[src/rtl/arm_imm_pkg.sv]
// ============================================================================
// Package     : arm_imm_pkg
// Description : Shared types, constants and rotate helper for the ARM
//               data-processing immediate encoder.
// Revision    : 1.0 - initial release
// ============================================================================
`default_nettype none

package arm_imm_pkg;

    // Search FSM states
    typedef enum logic [0:0] {
        IDLE   = 1'b0,
        SEARCH = 1'b1
    } state_t;

    localparam int ROT_COUNT = 16;
    localparam int ROT_W     = 4;
    localparam int IMM_W     = 8;

    // Last rotation index tried before declaring the constant unencodable
    localparam logic [ROT_W-1:0] ROT_LAST = ROT_W'(ROT_COUNT - 1);

    // Rotate a 32-bit word left by amt (0..31) bit positions
    function automatic logic [31:0] rol32(input logic [31:0] value, input logic [4:0] amt);
        logic [63:0] w_dbl;
        w_dbl = {value, value} << amt;
        return w_dbl[63:32];
    endfunction

endpackage : arm_imm_pkg

`default_nettype wire

[src/rtl/arm_imm_encoder_imm_rot_check.sv]
// ============================================================================
// Module      : imm_rot_check
// Description : Tests one rotation candidate. Rotating the constant left by
//               2*rot undoes the decoder's right rotation; the candidate hits
//               when only the low 8 bits remain populated.
// Revision    : 1.0 - initial release
// ============================================================================
`default_nettype none

module imm_rot_check
    import arm_imm_pkg::*;
(
    input  logic [31:0]      value,
    input  logic [ROT_W-1:0] rot,
    output logic             hit,
    output logic [IMM_W-1:0] imm8
);

    logic [31:0] w_cand;

    // Candidate word and hit decision for this rotation
    always_comb begin
        w_cand = rol32(value, {rot, 1'b0});
        hit    = (w_cand[31:IMM_W] == '0);
        imm8   = w_cand[IMM_W-1:0];
    end

endmodule : imm_rot_check

`default_nettype wire

[src/rtl/arm_imm_encoder.sv]
// ============================================================================
// Module      : arm_imm_encoder
// Description : Finds the canonical {imm_rotate, imm_8} encoding of a 32-bit
//               constant (smallest rotation wins) or flags it unencodable.
//               Default build: iterative search, one rotation per cycle.
//               Define ARM_IMM_ENCODER_PARALLEL_EN for a single-cycle
//               parallel search over all 16 rotations.
// Revision    : 1.0 - initial release
// ============================================================================
`default_nettype none

module arm_imm_encoder
    import arm_imm_pkg::*;
(
    input  logic             clk,
    input  logic             rst,
    input  logic             start,
    input  logic [31:0]      value,
    output logic             busy,
    output logic             done,
    output logic             found,
    output logic [ROT_W-1:0] imm_rotate,
    output logic [IMM_W-1:0] imm_8
);

    logic             r_done;
    logic             r_found;
    logic [ROT_W-1:0] r_imm_rotate;
    logic [IMM_W-1:0] r_imm_8;

`ifdef ARM_IMM_ENCODER_PARALLEL_EN

    logic [ROT_COUNT-1:0] w_hit;
    logic [IMM_W-1:0]     w_imm8 [ROT_COUNT];
    logic                 w_any;
    logic [ROT_W-1:0]     w_sel_rot;
    logic [IMM_W-1:0]     w_sel_imm;

    genvar gi;
    generate
        for (gi = 0; gi < ROT_COUNT; gi++) begin : g_cand
            imm_rot_check u_check (
                .value (value),
                .rot   (ROT_W'(gi)),
                .hit   (w_hit[gi]),
                .imm8  (w_imm8[gi])
            );
        end
    endgenerate

    // Priority select: scan downward so the smallest hitting rotation wins
    always_comb begin
        w_any     = 1'b0;
        w_sel_rot = '0;
        w_sel_imm = '0;
        for (int i = ROT_COUNT - 1; i >= 0; i--) begin
            if (w_hit[i]) begin
                w_any     = 1'b1;
                w_sel_rot = ROT_W'(i);
                w_sel_imm = w_imm8[i];
            end
        end
    end

    // Register the selected encoding on the start cycle; done follows one cycle later
    always_ff @(posedge clk or posedge rst) begin
        if (rst) begin
            r_done       <= 1'b0;
            r_found      <= 1'b0;
            r_imm_rotate <= '0;
            r_imm_8      <= '0;
        end else begin
            r_done <= 1'b0;
            if (start) begin
                r_done       <= 1'b1;
                r_found      <= w_any;
                r_imm_rotate <= w_sel_rot;
                r_imm_8      <= w_sel_imm;
            end
        end
    end

    assign busy = 1'b0;

`else

    state_t           r_state;
    logic [ROT_W-1:0] r_rot;
    logic [31:0]      r_value;
    logic             w_hit;
    logic [IMM_W-1:0] w_imm8;

    imm_rot_check u_check (
        .value (r_value),
        .rot   (r_rot),
        .hit   (w_hit),
        .imm8  (w_imm8)
    );

    // Search FSM: capture on start, try one rotation per cycle, report first hit or a miss
    always_ff @(posedge clk or posedge rst) begin
        if (rst) begin
            r_state      <= IDLE;
            r_rot        <= '0;
            r_value      <= '0;
            r_done       <= 1'b0;
            r_found      <= 1'b0;
            r_imm_rotate <= '0;
            r_imm_8      <= '0;
        end else begin
            r_done <= 1'b0;
            case (r_state)
                IDLE: begin
                    if (start) begin
                        r_value <= value;
                        r_rot   <= '0;
                        r_state <= SEARCH;
                    end
                end
                SEARCH: begin
                    if (w_hit) begin
                        r_found      <= 1'b1;
                        r_imm_rotate <= r_rot;
                        r_imm_8      <= w_imm8;
                        r_done       <= 1'b1;
                        r_state      <= IDLE;
                    end else if (r_rot == ROT_LAST) begin
                        r_found      <= 1'b0;
                        r_imm_rotate <= '0;
                        r_imm_8      <= '0;
                        r_done       <= 1'b1;
                        r_state      <= IDLE;
                    end else begin
                        r_rot <= r_rot + 1'b1;
                    end
                end
                default: r_state <= IDLE;
            endcase
        end
    end

    assign busy = (r_state == SEARCH);

`endif

    assign done       = r_done;
    assign found      = r_found;
    assign imm_rotate = r_imm_rotate;
    assign imm_8      = r_imm_8;

endmodule : arm_imm_encoder

`default_nettype wire
[config.mk]
export PLATFORM = ihp-sg13g2
export DESIGN_NAME = arm_imm_encoder
export DESIGN_NICKNAME = d
export VERILOG_FILES = /design/src/rtl/arm_imm_pkg.sv /design/src/rtl/arm_imm_encoder_imm_rot_check.sv /design/src/rtl/arm_imm_encoder.sv
export SDC_FILE = /design/constraint.sdc
export NUM_CORES = 1
export LEC_CHECK = 0
export ABC_AREA = 1
export BUFFER_PORTS_ARGS = -buffer_cell sg13g2_buf_4
export CAP_MARGIN = 30
export CELL_PAD_IN_SITES_DETAIL_PLACEMENT = 1
export CELL_PAD_IN_SITES_GLOBAL_PLACEMENT = 1
export CORE_MARGIN = 20
export CORE_UTILIZATION = 46
export DETAILED_ROUTE_END_ITERATION = 6
export PLACE_DENSITY = 0.92
export SLEW_MARGIN = 20
export SYNTH_ARGS = -nofsm -noshare
export SYNTH_HDL_FRONTEND = slang
export SYNTH_HIERARCHICAL = 1
export SYNTH_SLANG_ARGS = --single-unit
export TNS_END_PERCENT = 50
[constraint.sdc]
create_clock -name clk -period 1.8 [get_ports clk]
set_input_delay 0.36 -clock clk [delete_from_list [all_inputs] [get_ports clk]]
set_output_delay 0.36 -clock clk [all_outputs]
set_load 0.02 [all_outputs]
# Word level (Yosys, flattened, before mapping)
# Cells that the tools add are included.
classes:
  n_addsub: 1
  n_shift: 1
  n_eq_ne: 4
  n_reduce_logical: 5
  n_bitwise: 1
  n_mux: 17
ops:
  columns: ["operator", "count"]
  rows:
  - ["$shl A64 B5 Y64", 1]
  - ["$logic_not A24 Y1", 1]
  - ["$mux W4", 5]
  - ["$mux W8", 2]
  - ["$mux W1", 8]
  - ["$pmux W4 S2", 1]
  - ["$ne A2 B2 Y1 const B", 3]
  - ["$add A4 B1 Y4 const B", 1]
  - ["$eq A4 B4 Y1 const B", 1]
  - ["$reduce_and A2 Y1", 2]
  - ["$reduce_and A3 Y1", 1]
  - ["$pmux W1 S2", 1]
  - ["$reduce_bool A2 Y1", 1]
  - ["$not A1 Y1", 1]
totals:
  ff_bits: 51
  output_inout_bits: 15
  in_bits: 35

# Logic depth before layout (Yosys ltp)
# Gate-level depths: netlist of run 1.
depth:
  ltp_word: 4
  depth_mapped: 19
  mapped_depth_nobuf: 17

# By module
# The synthesis of run 1 kept the hierarchy.
modules_own_cells:
  columns: ["module", "cells_per_inst", "area_per_inst_um2", "seq_area_each_um2", "instances"]
  rows:
  - ["arm_imm_encoder", 159, 3761.3, 2498.4, 1]
  - ["imm_rot_check", 309, 2826.8, 0.0, 1]

# Worst setup path after synthesis of run 1
# OpenSTA, ideal clock, no wires.
synth_timing:
  path_type: "register to register"
  startpoint: "register r_rot[0]"
  endpoint: "register r_found, in the netlist found"
  stages_incl_launch_ff: 18
  path_buffers: 3
  period_less_slack_ps: 1528
  arrival_time_ps: 1406
  setup_ps: 122
  t_required_ps: 1678
  slack_ps: 272
  path_cell_list: "dfrbpq_1 -> buf_16 -> inv_16 -> buf_16 -> nand2_2 -> nand2_2 -> nand2_2 -> nand2_2 -> o21ai_1 -> nand2_1 -> nor2_1 -> nand2_1 -> nand2_1 -> nor2b_2 -> inv_2 -> a21oi_2 -> buf_8 -> o21ai_1"
synth_via:
  elab_chain_len: 4
synth_rtl:
  columns: ["element", "line_no", "text"]
  rows:
  - ["start: declaration", "arm_imm_encoder.sv:88", "logic [ROT_W-1:0] r_rot;"]
  - ["start signal: assignment", "arm_imm_encoder.sv:134", "r_rot <= r_rot + 1'b1;"]
  - ["$shl A64 B5 Y64 (*)", "arm_imm_pkg.sv:27", "w_dbl = {value, value} << amt;"]
  - ["$logic_not A24 Y1 (*)", "arm_imm_encoder_imm_rot_check.sv:24", "hit = (w_cand[31:IMM_W] == '0);"]
  - ["net w_hit", "arm_imm_encoder.sv:90", "logic w_hit;"]
  - ["$reduce_bool A2 Y1 (no line)", null, null]
  - ["$reduce_and A2 Y1 (no line)", null, null]
  - ["end signal: assignment", "arm_imm_encoder.sv:107", "r_found <= 1'b0;"]
  - ["end signal: assignment", "arm_imm_encoder.sv:122", "r_found <= 1'b1;"]
  - ["end signal: assignment", "arm_imm_encoder.sv:128", "r_found <= 1'b0;"]
  - ["end: declaration", "arm_imm_encoder.sv:27", "logic r_found;"]
# The timed path passes the listed nets; every way through them passes the cells marked *.
# A chain may end at the register's enable or synchronous reset.

# Worst setup path after layout of run 1
layout_timing:
  startpoint: "register r_rot[0]"
  endpoint: "register r_rot[1]"
layout_via:
  elab_chain_len: 4
layout_rtl:
  columns: ["element", "line_no"]
  rows:
  - ["$shl A64 B5 Y64", "arm_imm_pkg.sv:27"]
  - ["$logic_not A24 Y1", "arm_imm_encoder_imm_rot_check.sv:24"]
  - ["net w_hit", "arm_imm_encoder.sv:90"]
  - ["$ne A2 B2 Y1 (no line)", null]
  - ["$reduce_and A3 Y1 (no line)", null]
# The timed path passes the listed nets, and every way through them passes these cells. The select of a mux whose other input is x is not followed.

==> impl_metrics.toml, run 1 <==
[critical_path]
start_kind = "flip-flop"
cp_max_fo = 8
crit_top_cell = "nand2_1"
slowest_delay_ps = 190
critPathKind = "flip-flop to flip-flop"
end_kind = "flip-flop"
required_ps = 1930
cp.buffers_inverters = 5
crit_arrival_ps = 1900
cp_slowest_cell = "dfrbpq_2"
path_delay_family = "simple AND/OR/NAND/NOR gates"
worstPathCellList = "buf_8 > buf_8 > buf_2 > nand2_2 > nand2_2 > nand2_1 > nand3_1 > nand2_1 > nand2_1 > nor2_1 > nand2_1 > nand2b_1 > nand2_2 > nor2b_2 > inv_2 > nand3_1 > buf_4 > nand2_2 > nand2_1 > nand2_1"

[grt]
gr-total-overflow = 0
grt_max_degree = 9
grt_pass1_wl_mm = 23.43
grt_usage_pct = 7.984
grt_pass1_vias = 3542
grt_antenna_before_repair = 0

[yosys]
yosysSeqAreaShare_pct = 37.92
syn_nets = 503
synth_seq_cells = 51
synth_comb_area_leader = "simple AND/OR/NAND/NOR gates"
syn_inst = 468
synth-xor-area-share_pct = 0
synth_area_mm2 = 0.006588
synth_compound_area_share_pct = 4.434
ys_types = 25
synthSimpleGateAreaFrac_pct = 38.39
synth.area.mux_share_pct = 8.813
avgSynthCellArea_um2 = 14.08
yosys_warnings = 4

[die]
pin_count = 50
die_y_um = 159.7
core_mm2 = 0.01350
die_w_um = 159.7
rows = 30
die-area_mm2 = 0.02550
initial_utilization_pct = 48.80
nWellTaps = 0

[layout]
layout-drive-gt1-share_pct = 27.65
nNetsFinal = 607
area_growth_pct = 17.71
final_util_pct = 57.45
diodes = 0

[timing]
worstMarginPinSlew_ps = 264.5
slew_headroom_pct = 89.45
setup_viol = 0
fin_crit_sh_pct = 98.41
finalSetupTns_ps = 0
drv_fanout = 0
skew_ps = 5.597
layout_setup_ws_ps = 28.70
hold_violations = 0
rsz0062_at_grt = "yes"
slew_viol_final = 0
fmaxAchievable_ghz = 0.5646
holdWs_ps = 301.1
period_needed_ps = 1771

[pwr]
power_density_mw_per_mm2 = 823.5
peakVddDrop_mv = 16.98
p_clk_share_pct = 7.1
p_leak_uw = 0.3430
p_int_uw = 3799
swShare_pct = 40.51
comb_power_share_pct = 55.4
power_switching_uw = 2587
sequentialPowerShare_pct = 37.6

[placed_design]
port_buffers = 49
place.gp.congestion = 0.5038
dpl_worst_slack_ps = -11.51
place_hpwl_mm = 12.10

[worst_hold_path]
hold_path_class = "primary input to flip-flop"

[routing]
ant_nets = 0
drc = 0
vias = 3553
avgRoutedWirePerCell_um = 26.81
drtPass1Iterations = 4
viasPerCell = 6.179
routed_wl_mm = 15.41
drtIter0Drc = 209

[flow_run]
drv_cap = 0

[cts]
cts.path.max_buffers = 2
clockRootBuffer = "buf_4"
cts_tree = "built"
clk_latency_ps = 240
cts_buffers = 9
clkTransAtPathRegs_ps = 50
cts.sinks = 51
h-tree-depth = 3

[run_status]
status = "finished, final reports clean"
through the flow:
stage	std cells	total power (uW)	area (um^2)
after global routing	575	6811	7755
after CTS	565	6088	7550
final	575	6386	7755
after global placement	550	5472	7383
after detailed placement	550	5610	7383
after floorplan	468	4885	6588
final cells by class:
| class | instances | area (um^2) |
|---|---|---|
| clock buffer | 9 | 130.6 |
| clock inverter | 5 | 27.22 |
| fill | 974 | 5744 |
| inverter | 21 | 163.3 |
| multi-input combinational | 370 | 3489 |
| sequential | 51 | 2502 |
| timing repair buffer | 119 | 1442 |
worst reg2reg max path, stage delays in order (launching register included):
cell and delay (ps):
dfrbpq_2 190, buf_8 100, buf_8 90, buf_2 90, nand2_2 40, nand2_2 60
nand2_1 60, nand3_1 130, nand2_1 60, nand2_1 70, nor2_1 90, nand2_1 70
nand2b_1 60, nand2_2 50, nor2b_2 70, inv_2 50, nand3_1 50, buf_4 110
nand2_2 90, nand2_1 60, nand2_1 60
flip-flops by register name (all words and copies together) (netlist names):
register and count:
r_rot 4, done 1, r_value 32, found 1, imm_rotate 4, imm_8 8, busy 1
final timing paths:
check	from	end	slack [ps]	cells after the start
hold / removal	value[2]	r_value[2]$_DFFE_PP0P_	300	2
max in group asynchronous	rst	r_value[12]$_DFFE_PP0P_	860	4
min in group asynchronous	rst	r_value[31]$_DFFE_PP0P_	630	3
hold reg to reg	imm_8[4]$_DFFE_PP0P_	imm_8[4]$_DFFE_PP0P_	310	2
setup reg to reg	r_rot[0]$_DFFE_PP0P_	r_rot[1]$_DFFE_PP0P_	30	20
setup / recovery	r_rot[0]$_DFFE_PP0P_	r_rot[1]$_DFFE_PP0P_	30	20
synth_stat cells (all sizes together):
master / instances / area (um^2)
nand2: 201 / 1597
nor2: 22 / 163.3
inv: 21 / 163.3
mux2: 32 / 580.6
buf: 26 / 524.4
a21oi: 4 / 47.17
and2: 2 / 18.14
nand2b: 2 / 18.14
dfrbpq: 51 / 2498
nor2b: 3 / 34.47
nand3: 74 / 671.3
o21ai: 27 / 244.9
nor3: 3 / 27.22
per-layer routing:
metal	wire (um)	vias to the layer above	track usage, %
Metal1	-	1769	-
Metal2	8674	1673	21.54
Metal3	6109	111	11.42
Metal4	629	0	0.1950
Metal5	0	-	0
cell families (layout without fill, tap and decap cells):
kind of cell    count (synthesis)  count (layout)
compound gates                 31              31
buf+inv                        47             154
mux                            32              32
flops                          51              51
simple gates                  307             307
cells in the final DEF (no fill, tap or decap), types with 13 or more instances in the layout:
cell      instances
buf_1            42
inv_1            22
o21ai_1          27
buf_2            13
nand2_2          59
dfrbpq_1         49
nor2_1           18
nand2_1         142
buf_4            63
nand3_1          74
mux2_1           32
power by group through the flow:
| stage | clock, uW | combinational, uW | sequential (uW) |
|---|---|---|---|
| after global routing | 500 | 3870 | 2440 |
| final | 452 | 3540 | 2400 |
| after CTS | 465 | 3230 | 2390 |
| after detailed placement | 0 | 3200 | 2410 |
| after global placement | 0 | 3070 | 2400 |
| after floorplan | 0 | 2530 | 2350 |
timing repair:
item                       in CTS  in global routing
hold endpoints to repair        0                  0
resized for setup               1                 33
setup endpoints to repair       4                 18
setup buffers                   1                 11
gates cloned                    0                  0
hold buffers                    0                  0
pin swaps                       1                 21
No activity file was read; power rests on OpenSTA's default activity.
==> inputs of run 2 (changes only) <==
--- a/config.mk
+++ b/config.mk
@@ -6,14 +6,14 @@
 export NUM_CORES = 1
 export LEC_CHECK = 0
 export ABC_AREA = 1
-export BUFFER_PORTS_ARGS = -buffer_cell sg13g2_buf_4
 export CAP_MARGIN = 30
 export CELL_PAD_IN_SITES_DETAIL_PLACEMENT = 1
 export CELL_PAD_IN_SITES_GLOBAL_PLACEMENT = 1
 export CORE_MARGIN = 20
-export CORE_UTILIZATION = 46
+export CORE_UTILIZATION = 50
 export DETAILED_ROUTE_END_ITERATION = 6
-export PLACE_DENSITY = 0.92
+export DONT_BUFFER_PORTS = 1
+export PLACE_DENSITY = 0.93
 export SLEW_MARGIN = 20
 export SYNTH_ARGS = -nofsm -noshare
 export SYNTH_HDL_FRONTEND = slang
==> run 2 against run 1 <==
Compared with the run above: cell area fell by 8.9%; first-iteration DRC count is 16% higher; critical path depth decreased by 2; hold slack got worse by 62 ps; sequential share of layout area up 3.1 points; cell count fell by 9.6%; power is 0.25% higher; utilization decreased by 1.0 points; non-clock buffer count is 55 lower; routed wire length down 4.4%; critical endpoint is now r_rot[2]$_DFFE_PP0P_.
==> impl_metrics.toml, run 2 (synthesis gave the netlist of run 1 again) <==
[critical_path]
timing.rr.end = "r_rot[2]$_DFFE_PP0P_"
endpoint = "r_rot[2]$_DFFE_PP0P_"
critPathLaunch = "r_rot[0]$_DFFE_PP0P_"
r2r_start = "r_rot[0]$_DFFE_PP0P_"
required_ps = 1920
crit_arrival_ps = 1900
reg2reg_depth = 18
critPathKind = "flip-flop to flip-flop"
end_kind = "flip-flop"
cp_slowest_cell = "dfrbpq_2"
worstPathCellList = "buf_8 > buf_2 > nand2_1 > nand2_2 > nand2_2 > nand2_2 > o21ai_1 > nand2_1 > nor2_1 > nand2_1 > nand2_1 > nor2b_2 > inv_2 > nand3_1 > buf_2 > nand2_2 > nand2_2 > nand2_1"
r2r_setup_slack_ps = 20
slowest_delay_ps = 270
start_kind = "flip-flop"
cp_max_fo = 7

[run_status]
status = "finished, final reports clean"

[timing]
drv_fanout = 0
slew_viol_final = 0
rsz0062_at_grt = "yes"
slew_headroom_pct = 90.20
fmaxAchievable_ghz = 0.5625
period_needed_ps = 1778
hold_violations = 0
setup_viol = 0
skew_ps = 5.432
worstMarginPinSlew_ps = 245.8
finalSetupTns_ps = 0
fin_crit_sh_pct = 98.76

[pwr]
peakVddDrop_mv = 8.175
power.total_uw = 6402
p_leak_uw = 0.3190
power_density_mw_per_mm2 = 905.9

[routing]
ant_nets = 0
drtIter0Drc = 242
viasPerCell = 6.388
routed_wl_mm = 14.73
drc = 0
avgRoutedWirePerCell_um = 28.32
drtPass1Iterations = 4
vias = 3322

[die]
die_y_um = 154.8
pin_count = 50
core_mm2 = 0.01252
die-area_mm2 = 0.02396
nWellTaps = 0
rows = 29
initial_utilization_pct = 52.61
die_w_um = 154.8

[cts]
clkTransAtPathRegs_ps = 50
cts_buffers = 9
clockRootBuffer = "buf_4"
cts.sinks = 51
postCtsHoldBufs = 0
h-tree-depth = 3
cts_tree = "built"
clk_latency_ps = 240
cts.path.max_buffers = 2

[layout]
area_growth_pct = 7.271
final_cell_mix = "117 x nand2_1, 84 x nand2_2, 74 x nand3_1"
layout_commonest_cell = "nand2_1"
final_cells = 520
diodes = 0
layout-drive-gt1-share_pct = 26.54
largest_reg_flops = 32
nNetsFinal = 552
final_util_pct = 56.43
regMostFlops = "r_value"

[grt]
gr-total-overflow = 0
grt_pass1_vias = 3307
grt_antenna_before_repair = 0
grt_pass1_wl_mm = 22.32
grt_max_degree = 9
grt_usage_pct = 8.216

[placed_design]
place_hpwl_mm = 11.59
place.gp.congestion = 0.4863
port_buffers = 0
dp_cells = 499

[flow_run]
drv_cap = 0

[worst_hold_path]
hold_path_class = "primary input to flip-flop"
## run 2: changes by cell type in the layout (fill, tap and decap cells not counted), sizes merged
cell  delta
buf     -55
## run 2: worst max-delay path: cells and delay by family, from the launching register on
family	cells	cell delay (ps)
compound gates	1	160
buf+inv	4	380
simple gates	13	840
flops	1	270
## run 2: cell type report
class / count / area [um^2]
Sequential cell: 51 / 2502
Clock buffer: 9 / 130.6
Timing Repair Buffer: 64 / 640.5
Fill cell: 899 / 5456
Inverter: 21 / 163.3
Multi-Input combinational cell: 370 / 3603
Clock inverter: 5 / 27.22
## run 2: repair_timing
item	CTS	global route
resized for setup	2	73
pin swaps	0	27
setup buffers	0	7
setup endpoints to repair	17	19
## run 2: stage by stage
step / hold WS (ps) / instance area (um^2) / worst slack, ps
after floorplan: 309.5 / 6588 / 272.4
after global placement: 326.7 / 6557 / 78.05
after detailed placement: 324.7 / 6572 / -38.37
after CTS: 231.0 / 6733 / 4.126
after global routing: 214.8 / 7067 / -116.5
final: 239.1 / 7067 / 22.38
## run 2: worst min-delay path by stage
stage | to | startpoint | slack, ps | cells past startpoint
2_1_floorplan | r_value[1]$_DFFE_PP0P_ | r_value[1]$_DFFE_PP0P_ | 310 | 1
3_3_place_gp | r_value[2]$_DFFE_PP0P_ | r_value[2]$_DFFE_PP0P_ | 330 | 1
3_5_place_dp | r_value[14]$_DFFE_PP0P_ | r_value[14]$_DFFE_PP0P_ | 320 | 1
4_1_cts | r_value[6]$_DFFE_PP0P_ | value[6] | 230 | 1
5_1_grt | r_value[6]$_DFFE_PP0P_ | value[6] | 210 | 1
6_report | r_value[6]$_DFFE_PP0P_ | value[6] | 240 | 1
## run 2: where the power goes
| group | internal [uW] | switching, uW |
|---|---|---|
| registers | 2130 | 304 |
| logic | 1420 | 2100 |
| clock network | 193 | 255 |
| total | 3740 | 2660 |
## run 2: routing by layer
layer | wire (um) | up-vias | GRT usage [%]
Metal1 | - | 1660 | -
Metal2 | 8420 | 1541 | 22.50
Metal3 | 5656 | 119 | 11.57
Metal4 | 635 | 2 | 0.1729
Metal5 | 16 | - | 0
==> inputs of run 3 (changes only) <==
--- a/config.mk
+++ b/config.mk
@@ -7,16 +7,13 @@
 export LEC_CHECK = 0
 export ABC_AREA = 1
 export CAP_MARGIN = 30
-export CELL_PAD_IN_SITES_DETAIL_PLACEMENT = 1
-export CELL_PAD_IN_SITES_GLOBAL_PLACEMENT = 1
 export CORE_MARGIN = 20
 export CORE_UTILIZATION = 50
 export DETAILED_ROUTE_END_ITERATION = 6
 export DONT_BUFFER_PORTS = 1
-export PLACE_DENSITY = 0.93
+export PLACE_DENSITY = 0.77
 export SLEW_MARGIN = 20
 export SYNTH_ARGS = -nofsm -noshare
 export SYNTH_HDL_FRONTEND = slang
-export SYNTH_HIERARCHICAL = 1
 export SYNTH_SLANG_ARGS = --single-unit
 export TNS_END_PERCENT = 50
==> run 3 against run 2 <==
Compared with the run above: clock-buffer cell count stayed put; via count shrank 4.5%; non-clock buffer count shrank 7; synthesized area decreased by 0.77%; first-iteration DRC count decreased by 12%; combinational power fell by 22%; critical endpoint is now imm_8[0]$_DFFE_PP0P_.
==> impl_metrics.toml, run 3 <==
[yosys]
ys_top_cells_by_count = "178 x nand2_1, 89 x nand3_1, 51 x dfrbpq_1"
yosysMostFrequentCell = "nand2_1"
syn_nets = 504
synth_seq_cells = 51
yosysSeqAreaShare_pct = 38.22
synth_area_mm2 = 0.006537
yosysTopAreaCell = "dfrbpq_1"
ys_types = 21
synth_top_cell_area_share_pct = 38.22
avgSynthCellArea_um2 = 13.94
yosys_warnings = 1
syn_inst = 469
synth_flop_cell = "dfrbpq_1"
synth_area_leaders = "dfrbpq_1 38%, nand2_1 20%, nand3_1 12%"

[routing]
drtPass1Iterations = 5
viasPerCell = 6.199
drtIter0Drc = 213
wl_metal3_mm = 5.596
vias = 3174
ant_nets = 0
routed_wl_mm = 12.34
avgRoutedWirePerCell_um = 24.10
wl_metal2_mm = 6.194
metal4WireLength_um = 528
drc = 0

[run_status]
status = "finished, final reports clean"

[critical_path]
timing.rr.end = "imm_8[0]$_DFFE_PP0P_"
crit_arrival_ps = 1800
end_kind = "flip-flop"
cp_max_fo = 8
r2r_setup_slack_ps = 120
r2r_start = "r_rot[0]$_DFFE_PP0P_"
required_ps = 1920
start_kind = "flip-flop"
critPathKind = "flip-flop to flip-flop"
reg2reg_depth = 15

[pwr]
peakVddDrop_mv = 9.916
p_leak_uw = 0.3920
power_density_mw_per_mm2 = 844.1

[placed_design]
dpl_worst_slack_ps = 83.64
place.gp.congestion = 0.4903
placed_cell_area_mm2 = 0.006450
dp_cells = 496
place_hpwl_mm = 10.13
port_buffers = 0

[die]
die_w_um = 154.3
rows = 29
pin_count = 50
core_mm2 = 0.01247
initial_utilization_pct = 52.42
die-area_mm2 = 0.02382
nWellTaps = 0
die_y_um = 154.3

[layout]
final_area_mm2 = 0.006639
final_util_pct = 53.24
final_cell_mix = "177 x nand2_1, 89 x nand3_1, 49 x dfrbpq_1"
final_cells = 512
layout-drive-gt1-share_pct = 11.33
regMostFlops = "r_value"
largest_reg_flops = 32
nNetsFinal = 544
area_growth_pct = 1.554
layout_commonest_cell = "nand2_1"
diodes = 0

[worst_hold_path]
whs_path_depth = 1
hold_path_startpoint = "value[11]"
hold_path_class = "primary input to flip-flop"
holdPathEnd = "r_value[11]$_DFFE_PP0P_"

[grt]
grt_antenna_before_repair = 0
grt_max_degree = 9
grt_pass1_vias = 3123
grt_usage_pct = 7.097
grt_pass1_wl_mm = 19.36
gr-total-overflow = 0

[timing]
drv_fanout = 0
layout_setup_ws_ps = 121.0
slew_viol_final = 0
rsz0062_at_grt = "no"
worstMarginPinSlew_ps = 213.2
period_needed_ps = 1679
fin_crit_sh_pct = 93.28
setup_viol = 0
hold_violations = 0
skew_ps = 10.66
slew_headroom_pct = 91.50
finalSetupTns_ps = 0
fmaxAchievable_ghz = 0.5956

[cts]
clkTransAtPathRegs_ps = 50
cts.path.max_buffers = 2
h-tree-depth = 3
cts_tree = "built"
clk_latency_ps = 240
cts_buffers = 9
clockRootBuffer = "buf_4"
cts.sinks = 51

[flow_run]
drv_cap = 0
[run 3: cell types whose count changed after synthesis, sizes merged, moves of 2 or more]
cell,delta
inv,-8
nand2b,+10
nand3,+15
and2,-2
o21ai,-16
buf,+2
[run 3: cell type report]
type                            instances  area (um^2)
Multi-Input combinational cell        377         3417
Clock inverter                          5        27.22
Fill cell                             730         5831
Sequential cell                        51         2502
Inverter                               13        83.46
Clock buffer                            9        130.6
Timing Repair Buffer                   57        479.0
[run 3: critical path: stages, from the launching register on]
cell      delay, ps
dfrbpq_2        220
buf_8           100
buf_2           120
nand2_1          80
nand3_1          90
nand2_1          70
nor2b_1         130
nand3_1         130
nand2_1          70
nand2b_2         60
nor2_2           60
nand3_1          70
buf_4           110
buf_1           100
nand2b_1        100
nand2_1          50
[run 3: worst max path at each step]
stage | to | slack [ps] | from
6_report | imm_8[0]$_DFFE_PP0P_ | 120 | r_rot[0]$_DFFE_PP0P_
3_3_place_gp | imm_rotate[1]$_DFFE_PP0P_ | 140 | r_rot[0]$_DFFE_PP0P_
5_1_grt | imm_8[0]$_DFFE_PP0P_ | 5 | r_rot[0]$_DFFE_PP0P_
3_5_place_dp | imm_8[6]$_DFFE_PP0P_ | 80 | r_rot[0]$_DFFE_PP0P_
2_1_floorplan | busy$_DFF_PP0_ | 340 | rst
4_1_cts | imm_8[0]$_DFFE_PP0P_ | 50 | r_rot[0]$_DFFE_PP0P_
[run 3: per-layer routing]
metal / vias up / global-route usage [%] / part of all wire [%]
Metal1: 1650 / - / -
Metal2: 1425 / 17.65 / 50
Metal3: 97 / 11.47 / 45
Metal4: 2 / 0 / 4.3
Metal5: - / 0 / 0.18
[run 3: stage by stage]
stage | power [uW] | hold slack (ps)
5_1_grt | 6005 | 207.4
6_report | 5604 | 237.3
3_5_place_dp | 5095 | 329.7
4_1_cts | 5552 | 225.5
3_3_place_gp | 5029 | 326.9
2_1_floorplan | 4690 | 309.6
[run 3: report_power, final]
part / switching [uW] / internal (uW)
Combinational: 1670 / 1090
Clock: 250 / 193
Sequential: 284 / 2120
[run 3: cell families after synthesis]
group                  Yosys count  synth area share, %
and+or+nand+nor                329                41.10
DFF                             51                38.22
buffers and inverters           41                9.575
AOI/OAI and AO/OA               16                2.220
muxes                           32                8.881
[run 3: timing repair]
| action | in CTS | in global routing |
|---|---|---|
| setup buffers | 0 | 2 |
| setup endpoints to repair | 0 | 17 |
| endpoints found under the hold margin | 0 | 0 |
| hold buffers | 0 | 0 |
| gates resized for setup | 0 | 6 |
